--- config.mk ---
export PLATFORM = asap7
export DESIGN_NAME = inst_fetch_unit
export DESIGN_NICKNAME = d
export VERILOG_FILES = /design/src/rtl/inst_fetch_unit.sv
export SDC_FILE = /design/constraint.sdc
export NUM_CORES = 1
export LEC_CHECK = 0
export BUFFER_PORTS_ARGS = -buffer_cell BUFx2_ASAP7_75t_R
export CAP_MARGIN = 20
export CORE_MARGIN = 1
export CORE_UTILIZATION = 51
export CORNER = BC
export DETAILED_ROUTE_END_ITERATION = 8
export HOLD_SLACK_MARGIN = 8.0
export PLACE_DENSITY = 0.8
export SLEW_MARGIN = 20
export SYNTH_ARGS = -nofsm -noshare
export SYNTH_HDL_FRONTEND = slang
export SYNTH_SLANG_ARGS = --single-unit
--- constraint.sdc ---
# times in ps, capacitances in fF
create_clock -name clk -period 310 [get_ports clk]
set_input_delay 31 -clock clk [delete_from_list [all_inputs] [get_ports clk]]
set_output_delay 31 -clock clk [all_outputs]
set_load 2 [all_outputs]
--- src/rtl/inst_fetch_unit.sv ---
`default_nettype none
// ============================================================================
// inst_fetch_unit : PC register plus req/ack fetch FSM feeding the op decoder
// Revision 1.0
// ============================================================================
module inst_fetch_unit #(
  parameter logic [31:0] RESET_PC = 32'h0000_0000,
  parameter int unsigned MAX_WAIT = 15
) (
  input  logic        clk,
  input  logic        rst,
  output logic        imem_req,
  output logic [31:0] imem_addr,
  input  logic        imem_ack,
  input  logic [31:0] imem_rdata,
  input  logic        stall,
  input  logic        pc_src,
  input  logic [31:0] pc_target,
  output logic [31:0] instr,
  output logic [6:0]  op,
  output logic [31:0] pc,
  output logic [31:0] pc_plus4,
  output logic        instr_valid,
  output logic        fetch_fault
);

  typedef enum logic [1:0] {
    S_FETCH = 2'd0,
    S_EXEC  = 2'd1,
    S_HALT  = 2'd2
  } state_t;

  localparam logic [31:0] NOP_INSTR = 32'h0000_0013;
  localparam logic [7:0]  WAIT_LAST = 8'(MAX_WAIT - 1);

  state_t      state_q, state_d;
  logic [31:0] pc_q, pc_d;
  logic [31:0] instr_q, instr_d;
  logic        fault_q, fault_d;
  logic [7:0]  wait_cnt_q, wait_cnt_d;

  always_ff @(posedge clk or posedge rst) begin
    if (rst) begin
      state_q    <= S_FETCH;
      pc_q       <= RESET_PC;
      instr_q    <= NOP_INSTR;
      fault_q    <= 1'b0;
      wait_cnt_q <= 8'd0;
    end else begin
      state_q    <= state_d;
      pc_q       <= pc_d;
      instr_q    <= instr_d;
      fault_q    <= fault_d;
      wait_cnt_q <= wait_cnt_d;
    end
  end

  always_comb begin
    state_d    = state_q;
    pc_d       = pc_q;
    instr_d    = instr_q;
    fault_d    = fault_q;
    wait_cnt_d = wait_cnt_q;
    case (state_q)
      S_FETCH: begin
        if (imem_ack) begin
          instr_d    = imem_rdata;
          wait_cnt_d = 8'd0;
          state_d    = S_EXEC;
        end else if (wait_cnt_q == WAIT_LAST) begin
          fault_d = 1'b1;
          state_d = S_HALT;
        end else begin
          wait_cnt_d = wait_cnt_q + 8'd1;
        end
      end
      S_EXEC: begin
        if (!stall) begin
          if (!pc_src) begin
            pc_d    = pc_q + 32'd4;
            state_d = S_FETCH;
          end else if (pc_target[1:0] == 2'b00) begin
            pc_d    = pc_target;
            state_d = S_FETCH;
          end else begin
            // Misaligned target: keep the faulting instruction's PC for debug
            fault_d = 1'b1;
            state_d = S_HALT;
          end
        end
      end
      S_HALT:  state_d = S_HALT;
      default: state_d = S_HALT;
    endcase
  end

  // Request is masked while reset is held so it rises only on release
  assign imem_req    = (state_q == S_FETCH) && !rst;
  assign imem_addr   = pc_q;
  assign instr       = instr_q;
  assign op          = instr_q[6:0];
  assign pc          = pc_q;
  assign pc_plus4    = pc_q + 32'd4;
  assign instr_valid = (state_q == S_EXEC);
  assign fetch_fault = fault_q;

endmodule
`default_nettype wire

# Yosys cells after proc, flatten, opt, wreduce, memory -nomap -nowiden
# Cells that the tools add are included.
# W data, S select, Z words.
# totals
in_bits	69
out_inout_bits	138
reg_bits	75
wordCells	44
# classes
bitwise_logic	1
n_mux	16
addsub	2
n_reduce_logical	10
n_eq_ne	10
# ops
cell	n
$mux W32	2
$add A32 B3 Y32 const B	1
$mux W8	2
$ne A2 B2 Y1 const B	6
$mux W2	5
$add A8 B1 Y8 const B	1
$eq A8 B4 Y1 const B	1
$reduce_and A2 Y1	3
$reduce_and A6 Y1	1
$mux W1	5
$logic_not A2 Y1	2
$pmux W2 S2	1
$ne A3 B3 Y1 const B	1
$reduce_and A3 Y1	1
$eq A2 B1 Y1 const B	1
$ne A2 B1 Y1 const B	1
$pmux W1 S2	1
$reduce_bool A2 Y1	1
$logic_and A1 B1 Y1	1
$logic_not A1 Y1	1
$not A1 Y1	1

# Longest topological paths before layout
# Gate-level depths: netlist (run 1).
# logic_depth
ltp_word	5
mapped_depth	7
mapped_depth_nobuf	5

# Worst setup path before layout (run 1)
# No wires, ideal clock.
# synth_path
path_kind	register -> output
startpoint	register pc_q[2], in the netlist imem_addr[2]
endpoint	output pc_plus4[25]
slack_ps	38.6
required_ps	279.0
path_stages_with_launch	8
n_path_buf	2
t_arrival_ps	240.4
path_cell_list	DFFASRHQNx1 > OR5x1 > BUFx6f > OR5x1 > BUFx6f > OR4x2 > NOR2x1 > XNOR2x2
# synth_between
elab_chain_cells	1
# synth_rtl
element	line	rtl
from (decl)	37	logic [31:0] pc_q, pc_d;
from (signal assigned)	51	pc_q <= pc_d;
$add A32 B3 Y32	103	assign pc_plus4 = pc_q + 32'd4;
to (decl)	22	output logic [31:0] pc_plus4,
# No other way between the ends.

# Worst setup path after layout (run 1)
# layout_path
startpoint	register pc_q[5], in the netlist imem_addr[5]
endpoint	output pc_plus4[23]
# Same word-level chain as after synthesis.

==> impl_metrics.json, run 1 <==
{
  "path_cells": "OR5x1 > OR5x2 > OR3x2 > NOR2x1 > XNOR2x2 > BUFx3",
  "period_needed_ps": 309,
  "synthArstFlopShare_pct": 100,
  "yosysWarnings": 1,
  "startpoint_type": "flop",
  "core_area_um2": 135,
  "die_area_um2": 188,
  "drc": 0,
  "synth_area_leaders": "DFFASRHQNx1 (41%), OA21x2 (8.3%), BUFx2 (7.3%), OR2x2 (5.4%), XNOR2x2 (5.3%)",
  "die_w_um": 13.7,
  "critical_path.top_delay_family": "simple AND/OR/NAND/NOR gates",
  "syn_inst": 534,
  "cts_tree": "done",
  "ys_ff_latch": 75,
  "grt_overflow": 0,
  "relSlewSlack_pct": 56.5,
  "slowest_delay_ps": 49,
  "critPathKind": "reg -> out",
  "drt-initial-drc-count": 134,
  "numCtsBuffers": 9,
  "io_pins": 207,
  "routed_wl_um": 1800,
  "setup_violations": 0,
  "worst_pin_slew_ps": 139,
  "initial_core_util_pct": 51.7,
  "fmax_ghz": 3.24,
  "fill_cells": 632,
  "vias": 6154,
  "placed_cells": 837,
  "powerDensity_nw_per_um2": 17800,
  "finalSetupTns_ps": 0,
  "avgRoutedWirePerCell_um": 1.91,
  "synthTopCellsByCount": "INVx1 (77), DFFASRHQNx1 (75), BUFx2 (70)",
  "p_leak_nw": 56.3,
  "grt_pass1_wl_um": 2780,
  "synth_most_common_cell": "INVx1",
  "period_share_pct": 99.6,
  "stdcell_count": 943,
  "die_h_um": 13.7,
  "grt_pass1_vias": 5712,
  "synthFlopType": "DFFASRHQNx1",
  "grt.total_usage_pct": 11.2,
  "via_per_inst": 6.53,
  "globalplace.congestion": 0.567,
  "std_cell_rows": 43,
  "cts_sinks": 75,
  "worstSkewPairLatency_ps": 47,
  "dp_slack_ps": 38.0,
  "fin_nets": 922,
  "status": "finished clean",
  "rsz0062_at_grt": "true",
  "yosysTopAreaCellShare_pct": 40.6,
  "required_ps": 279,
  "path_buf_inv": 1,
  "cts_htree_levels": 3,
  "fin_ws_ps": 1.35,
  "syn_area_um2": 70.0,
  "hold_path.class": "in -> reg",
  "n_antenna_cell": 0,
  "arrival_ps": 278,
  "ys_seq_area_share_pct": 40.6,
  "cts_buffer_depth": 2,
  "ir_worst_vdd_v": 0.00696,
  "cpMaxStageDelayCell": "OR5x2",
  "cp-end-kind": "output port",
  "clk_pin_slew_ps": 18,
  "cap_violations": 0,
  "synth_top_area_cell": "DFFASRHQNx1",
  "area_delta_synth_final_pct": 35.9,
  "ant_nets": 0,
  "yosysUniqueCellTypes": 37,
  "grt_max_degree": 43,
  "drive_gt1_share_pct": 56.6,
  "io_buffers": 206,
  "crit_fanout": 8,
  "slew_viol_final": 0,
  "hold_viol_final": 0,
  "cts_root_buf": "BUFx4",
  "syn_avg_cell_area_um2": 0.131,
  "clock_skew_ps": 3.18,
  "dp_hpwl_um": 1260,
  "dr.pass1.iters": 4
}
[cells by family (layout without fill, tap and decap cells)]
| kind of cell | after synthesis | after routing | synth area share (%) |
|---|---|---|---|
| other | 1 | 75 | 0.0624 |
| and+or+nand+nor | 149 | 149 | 20.1 |
| xor gates and xnor gates | 25 | 25 | 5.75 |
| DFF | 75 | 75 | 40.6 |
| AOI/OAI and AO/OA | 133 | 133 | 20.7 |
| buffers and inverters | 151 | 400 | 12.8 |
[flip-flops by register name, summed over array words and instances (netlist names)]
| name | cells |
|---|---|
| instr | 32 |
| fetch_fault | 1 |
| state_q | 2 |
| imem_addr | 32 |
| wait_cnt_q | 8 |
[power breakdown]
part / internal (mW) / switching, mW / leakage, nW
clock: 0.105 / 0.129 / 1.20
combinational: 0.478 / 0.416 / 46.5
sequential: 0.491 / 0.0795 / 8.61
[through the flow]
step	util (%)	power [mW]	hold WS, ps	area, um^2
after global routing	70.3	1.76	8.17	95.2
after detailed placement	63.7	1.43	41.9	86.3
after global placement	63.7	1.42	40.7	86.3
final	70.3	1.70	9.90	95.2
after CTS	68.9	1.69	8.09	93.3
after floorplan	-	1.21	33.9	73.3
[worst register-to-register path: cells and delay by family (launching register included)]
family / cells / stage delay (ps)
buf+inv: 1 / 21
compound gates: 1 / 27
flops: 1 / 45
simple gates: 4 / 159
[timing repair]
item	in CTS	in global routing
gates resized for setup	2	15
setup buffers	8	3
pin swaps	1	3
endpoints found under the hold margin	45	17
setup endpoints to repair	11	11
hold buffers	63	17
gates cloned	0	0
[worst paths after layout]
path                       cells past startpoint  slack [ps]                      start                         to
max                                            6           1   imem_addr[5]$_DFFE_PP0P_               pc_plus4[23]
min                                            4          10              pc_target[20]  imem_addr[20]$_DFFE_PP0P_
max reg2reg                                    6          53   imem_addr[5]$_DFFE_PP0P_  imem_addr[26]$_DFFE_PP0P_
min reg2reg                                    1          42  wait_cnt_q[7]$_DFFE_PP0P_  wait_cnt_q[7]$_DFFE_PP0P_
max in group asynchronous                      3         216                        rst  imem_addr[15]$_DFFE_PP0P_
min in group asynchronous                      2          17                        rst      instr[13]$_DFFE_PP0P_
[area by class of cell]
cell class / instances / area [um^2] / area share (%)
Clock buffer: 11 / 1.27 / 1.33
Clock inverter: 4 / 0.306 / 0.322
Inverter: 77 / 3.38 / 3.55
Multi-Input combinational cell: 307 / 32.7 / 34.4
Sequential cell: 75 / 28.4 / 29.9
Tap cell: 86 / 2.51 / 2.63
Tie cell: 75 / 3.28 / 3.45
Timing Repair Buffer: 308 / 23.3 / 24.5
[per-layer routing]
metal	wire, um	part of all wire [%]	vias up	track usage, %
M1	-	-	2280	-
M5	84	4.7	0	4.06
M4	238	13	103	4.18
M7	0	0	-	0
M6	0	0	0	0
M2	611	34	3240	24.9
M3	866	48	531	21.9
[placed cells by master, fill, tap and decap left out, types with 2 or more instances in the layout]
cell type	synthesis	layout
AND2x2	11	10
AND3x1	5	5
AND4x1	4	4
AO21x1	29	29
AO22x1	4	4
AOI211x1	3	3
AOI21x1	3	3
AOI22x1	5	5
BUFx2	70	277
BUFx3	2	24
BUFx4	0	9
BUFx6f	2	7
BUFx8	0	2
DFFASRHQNx1	75	75
INVx1	77	76
INVx3	0	3
NAND2x1	17	17
NOR2x1	13	13
NOR3x1	3	3
OA211x2	11	11
OA21x2	57	57
OAI21x1	14	14
OAI22x1	3	3
OR2x2	43	43
OR3x1	23	21
OR3x2	1	3
OR3x4	3	3
OR4x1	10	10
OR4x2	4	4
OR5x1	10	9
TIEHIx1	1	75
XNOR2x2	23	23
(Power assumes the default switching activity.)
==> run 2: changes to the inputs <==
--- a/config.mk
+++ b/config.mk
@@ -11,6 +11,7 @@
 export CORE_UTILIZATION = 51
 export CORNER = BC
 export DETAILED_ROUTE_END_ITERATION = 8
+export GPL_TIMING_DRIVEN = 0
 export HOLD_SLACK_MARGIN = 8.0
 export PLACE_DENSITY = 0.8
 export SLEW_MARGIN = 20
==> run 2 against run 1 <==
Combinational power increased by 7.8%. Global-route usage rose by 0.62 points. Final area increased by 4.1%. Setup slack lost 0.40 ps. Die area did not move. Clock-buffer cell count up 2. Sequential cell count unchanged. Total power up 4.5%. Final cell count grew 4.9%. Maximum frequency decreased by 0.13%. Critical path depth is 1 higher. Wire length grew 4.8%. Critical endpoint is now pc_plus4[16]. Largest cell class unchanged.
==> impl_metrics.json, run 2 (synthesis gave the netlist of run 1 again) <==
{
  "status": "finished clean",
  "ir_worst_vdd_v": 0.00730,
  "area_delta_synth_final_pct": 41.6,
  "critPathKind": "reg -> out",
  "cts_root_buf": "BUFx4",
  "hold_path.class": "in -> reg",
  "stdcell_count": 989,
  "io_buffers": 205,
  "period_needed_ps": 309,
  "path_cells": "OR3x1 > OR5x1 > BUFx6f > BUFx3 > OR3x4 > XNOR2x2 > BUFx2",
  "dp_hpwl_um": 1370,
  "timing.reg2reg.worst_path_depth": 7,
  "worstSkewPairLatency_ps": 47,
  "cts_buffer_depth": 2,
  "dp_slack_ps": 12.1,
  "ant_nets": 0,
  "grt_overflow": 0,
  "vias": 6386,
  "critical_path.top_delay_family": "simple AND/OR/NAND/NOR gates",
  "route.m4.wl_um": 252,
  "fmax_ghz": 3.24,
  "grt_pass1_wl_um": 2920,
  "rsz0062_at_grt": "true",
  "drt-initial-drc-count": 138,
  "grt_pass1_vias": 5873,
  "initial_core_util_pct": 51.7,
  "cp-end-kind": "output port",
  "io_pins": 207,
  "die_area_um2": 188,
  "worst_pin_slew_ps": 59.9,
  "cpMaxStageDelayCell": "DFFASRHQNx1",
  "r2r-end": "imem_addr[26]$_DFFE_PP0P_",
  "powerDensity_nw_per_um2": 17900,
  "die_h_um": 13.7,
  "grt_max_degree": 35,
  "r2r_slack_ps": 49,
  "cts_sinks": 75,
  "avgRoutedWirePerCell_um": 1.91,
  "hold_ws_ps": 9.54,
  "dr.pass1.iters": 4,
  "highest_layer": "M5",
  "fin_ws_ps": 0.953,
  "min_from": "pc_target[24]",
  "crit_fanout": 5,
  "finalInstanceArea_um2": 99.2,
  "holdPathEnd": "imem_addr[24]$_DFFE_PP0P_",
  "core_area_um2": 135,
  "placed_cells": 901,
  "slowest_delay_ps": 54,
  "p_leak_nw": 61.1,
  "via_per_inst": 6.46,
  "r2r-start": "imem_addr[10]$_DFFE_PP0P_",
  "final_common_cell": "BUFx2",
  "clk_pin_slew_ps": 17,
  "required_ps": 279,
  "numCtsBuffers": 9,
  "fin_nets": 969,
  "die_w_um": 13.7,
  "drc": 0,
  "n_antenna_cell": 0,
  "slew_viol_final": 0,
  "drive_gt1_share_pct": 58.8,
  "setup_violations": 0,
  "arrival_ps": 278,
  "cap_violations": 0,
  "m3_length_um": 923,
  "grt.total_usage_pct": 11.8,
  "cp-startpoint": "imem_addr[10]$_DFFE_PP0P_",
  "cts_htree_levels": 3,
  "routed_wl_um": 1890,
  "final_cell_mix": "BUFx2 (322), INVx1 (76), DFFASRHQNx1 (75), TIEHIx1 (75), OA21x2 (57)",
  "period_share_pct": 99.7,
  "relSlewSlack_pct": 81.3,
  "std_cell_rows": 43,
  "wl_m2_um": 630,
  "globalplace.congestion": 0.562,
  "clock_skew_ps": 3.31,
  "hold_depth": 3,
  "path_buf_inv": 3,
  "postPlaceCellArea_um2": 91.4,
  "hold_viol_final": 0,
  "p_total_mw": 1.78,
  "cts_tree": "done",
  "startpoint_type": "flop"
}
## run 2: how the worst max path moves through the flow
stage               cells past startpoint           end
detailed placement                      8  pc_plus4[21]
floorplan                               7  pc_plus4[25]
CTS                                     8  pc_plus4[25]
finish                                  7  pc_plus4[16]
global route                            7  pc_plus4[25]
global placement                        8  pc_plus4[25]
## run 2: layer usage
layer  vias up  GRT usage (%)
M3         556           23.8
M5           0           3.91
M1        2373              -
M7           -              0
M4         101           4.39
M6           0              0
M2        3356           25.8
## run 2: power breakdown
| part | internal (mW) | total [mW] | switching (mW) |
|---|---|---|---|
| clock network | 0.133 | 0.254 | 0.122 |
| logic | 0.522 | 0.964 | 0.442 |
| registers | 0.491 | 0.557 | 0.0662 |
## run 2: cell type report
class	instances	area, um^2
buffer	71	5.28
clock buffer	13	1.63
clock inverter	1	0.0729
fill	672	36.3
inverter	77	3.38
multi-input combinational	307	32.7
sequential	75	28.4
tap	86	2.51
tie	75	3.28
timing repair buffer	284	21.9
## run 2: worst reg2reg max path: cells and delay by family, from the launching register on
family | cells | stage delay (ps)
AO/OA/AOI/OAI | 1 | 26
buffers and inverters | 2 | 34
flip-flops | 1 | 54
AND/OR/NAND/NOR | 4 | 145
## run 2: stage by stage
stage | TNS (ps) | utilization (%)
floorplan | 0 | -
global placement | 0 | 67.0
detailed placement | 0 | 67.5
CTS | -56.9 | 72.3
global route | -10.5 | 73.2
finish | 0 | 73.2
## run 2: repair_timing
item                                    CTS  global route
endpoints found under the setup margin   16            17
pin swaps                                 8             5
resized for setup                        15             1
setup buffers                            15             4
hold buffers                             44            14
endpoints found under the hold margin    55            14
==> run 3: changes to the inputs <==
--- a/config.mk
+++ b/config.mk
@@ -7,7 +7,7 @@
 export LEC_CHECK = 0
 export BUFFER_PORTS_ARGS = -buffer_cell BUFx2_ASAP7_75t_R
 export CAP_MARGIN = 20
-export CORE_MARGIN = 1
+export CORE_MARGIN = 3
 export CORE_UTILIZATION = 51
 export CORNER = BC
 export DETAILED_ROUTE_END_ITERATION = 8
==> run 3 against run 2 <==
Via count increased by 3.0%. Clock power decreased by 5%. Sequential power about the same. Critical path type unchanged.
==> impl_metrics.json, run 3 (synthesis gave the netlist of run 1 again) <==
{
  "status": "finished clean",
  "p_total_mw": 1.79,
  "switching_share_pct": 37.1,
  "drt-initial-drc-count": 159,
  "ant_nets": 0,
  "io_buffers": 205,
  "grt_pass1_wl_um": 3480,
  "drive_gt1_share_pct": 60.0,
  "die_area_um2": 314,
  "cap_violations": 0,
  "initial_core_util_pct": 53.0,
  "routed_wl_um": 2360,
  "core_area_um2": 132,
  "std_cell_rows": 42,
  "clk_pin_slew_ps": 19,
  "arrival_ps": 278,
  "clock_skew_ps": 3.16,
  "period_share_pct": 99.7,
  "vias": 6580,
  "cp_common_cell": "OR5x1",
  "power_frac_seq_pct": 31.0,
  "p_sw_mw": 0.666,
  "numCtsBuffers": 9,
  "rsz0062_at_grt": "true",
  "cts_htree_levels": 3,
  "r2r_slack_ps": 52,
  "finalSetupTns_ps": 0,
  "globalplace.congestion": 0.566,
  "fin_nets": 1000,
  "hold_viol_final": 0,
  "pwr-share-clk_pct": 13.5,
  "grt_pass1_vias": 6046,
  "powerDensity_nw_per_um2": 17600,
  "cts_root_buf": "BUFx4",
  "cts_buffer_depth": 2,
  "worstSkewPairLatency_ps": 48,
  "critPathKind": "reg -> out",
  "drc": 0,
  "finish.utilization_pct": 77.1,
  "die_h_um": 17.7,
  "area_delta_synth_final_pct": 45.5,
  "cts_sinks": 75,
  "avgRoutedWirePerCell_um": 2.32,
  "die_w_um": 17.7,
  "dp_hpwl_um": 1810,
  "ir_worst_vdd_v": 0.00793,
  "hold_ws_ps": 10.4,
  "hold_path.class": "in -> reg",
  "io_pins": 207,
  "worst_pin_slew_ps": 64.4,
  "final_common_cell": "BUFx2",
  "final_cell_mix": "BUFx2 (342), INVx1 (76), DFFASRHQNx1 (75), TIEHIx1 (75), OA21x2 (57)",
  "finalInstanceArea_um2": 102,
  "grt.total_usage_pct": 8.70,
  "n_antenna_cell": 0,
  "cp-end-kind": "output port",
  "crit_fanout": 5,
  "via_per_inst": 6.46,
  "grt_overflow": 0,
  "required_ps": 279,
  "setup_violations": 0,
  "dr.pass1.iters": 5,
  "slowest_delay_ps": 45,
  "combPwrFrac_pct": 55.5,
  "fmax_ghz": 3.24,
  "p_leak_nw": 64.1,
  "startpoint_type": "flop",
  "postPlaceCellArea_um2": 91.3,
  "cpMaxStageDelayCell": "DFFASRHQNx1",
  "period_needed_ps": 309,
  "internal-power_mw": 1.13,
  "relSlewSlack_pct": 79.9,
  "grt_max_degree": 36,
  "cts_tree": "done",
  "path_cells": "OR5x1 > OR5x1 > BUFx3 > OR3x2 > NOR2x1 > XNOR2x2 > BUFx6f",
  "slew_viol_final": 0
}
==> run 3: cell types whose count changed in the layout (fill, tap and decap cells not counted), sizes merged <==
cell  before  now
INV       78   82
BUF      368  395
OR3       27   28
==> run 3: final timing paths <==
| check | start | end | depth (start not counted) |
|---|---|---|---|
| worst max-delay path | imem_addr[2]$_DFFE_PP0P_ | pc_plus4[28] | 7 |
| max in group asynchronous | rst | instr[1]$_DFFE_PP1P_ | 5 |
| worst min register to register | wait_cnt_q[7]$_DFFE_PP0P_ | wait_cnt_q[7]$_DFFE_PP0P_ | 1 |
| worst min-delay path | pc_target[7] | imem_addr[7]$_DFFE_PP0P_ | 4 |
| worst max register to register | imem_addr[2]$_DFFE_PP0P_ | imem_addr[25]$_DFFE_PP0P_ | 8 |
| min in group asynchronous | rst | instr[28]$_DFFE_PP0P_ | 4 |
==> run 3: what timing repair did <==
item,CTS,global route
setup buffers,14,10
hold buffers,81,2
endpoints found under the hold margin,61,2
resized for setup,25,6
pin swaps,8,8
endpoints found under the setup margin,17,16
gates cloned,1,0
==> run 3: metal layers <==
| layer | vias to the layer above | wire [um] | GRT usage, % |
|---|---|---|---|
| M1 | 2438 | - | - |
| M2 | 3389 | 708 | 16.2 |
| M3 | 627 | 1060 | 16.5 |
| M4 | 122 | 468 | 7.21 |
| M5 | 4 | 121 | 3.00 |
| M6 | 0 | 0 | 0 |
| M7 | - | 0 | 0 |
==> run 3: layout make-up <==
class / count / area [um^2]
tie cells: 75 / 3.28
multi-input cells: 308 / 32.8
plain buffers: 71 / 5.26
well taps: 84 / 2.45
repair buffers: 314 / 24.7
inverters: 77 / 3.38
flip-flops and latches: 75 / 28.4
clock buffers: 10 / 1.15
clock inverters: 5 / 0.437
fillers: 613 / 30.4
==> run 3: stage by stage <==
stage	instances	setup WS, ps
final	1019	1.06
after floorplan	608	38.6
after global routing	1019	-9.49
after global placement	897	12.1
after detailed placement	899	12.2
after CTS	1008	-12.2
==> run 3: worst max-delay path, delay by kind of cell (launching register included) <==
kind,cells,cell delay [ps]
AND/OR/NAND/NOR,4,123
flip-flops,1,45
buffers and inverters,2,32
XOR/XNOR,1,27
==> run 3: power groups by stage <==
stage / sequential [mW] / clock (mW) / combinational, mW
3_3_place_gp: 0.574 / 0 / 0.924
4_1_cts: 0.557 / 0.242 / 0.986
3_5_place_dp: 0.573 / 0 / 0.938
2_1_floorplan: 0.566 / 0 / 0.642
6_report: 0.557 / 0.242 / 0.996
5_1_grt: 0.563 / 0.255 / 1.04
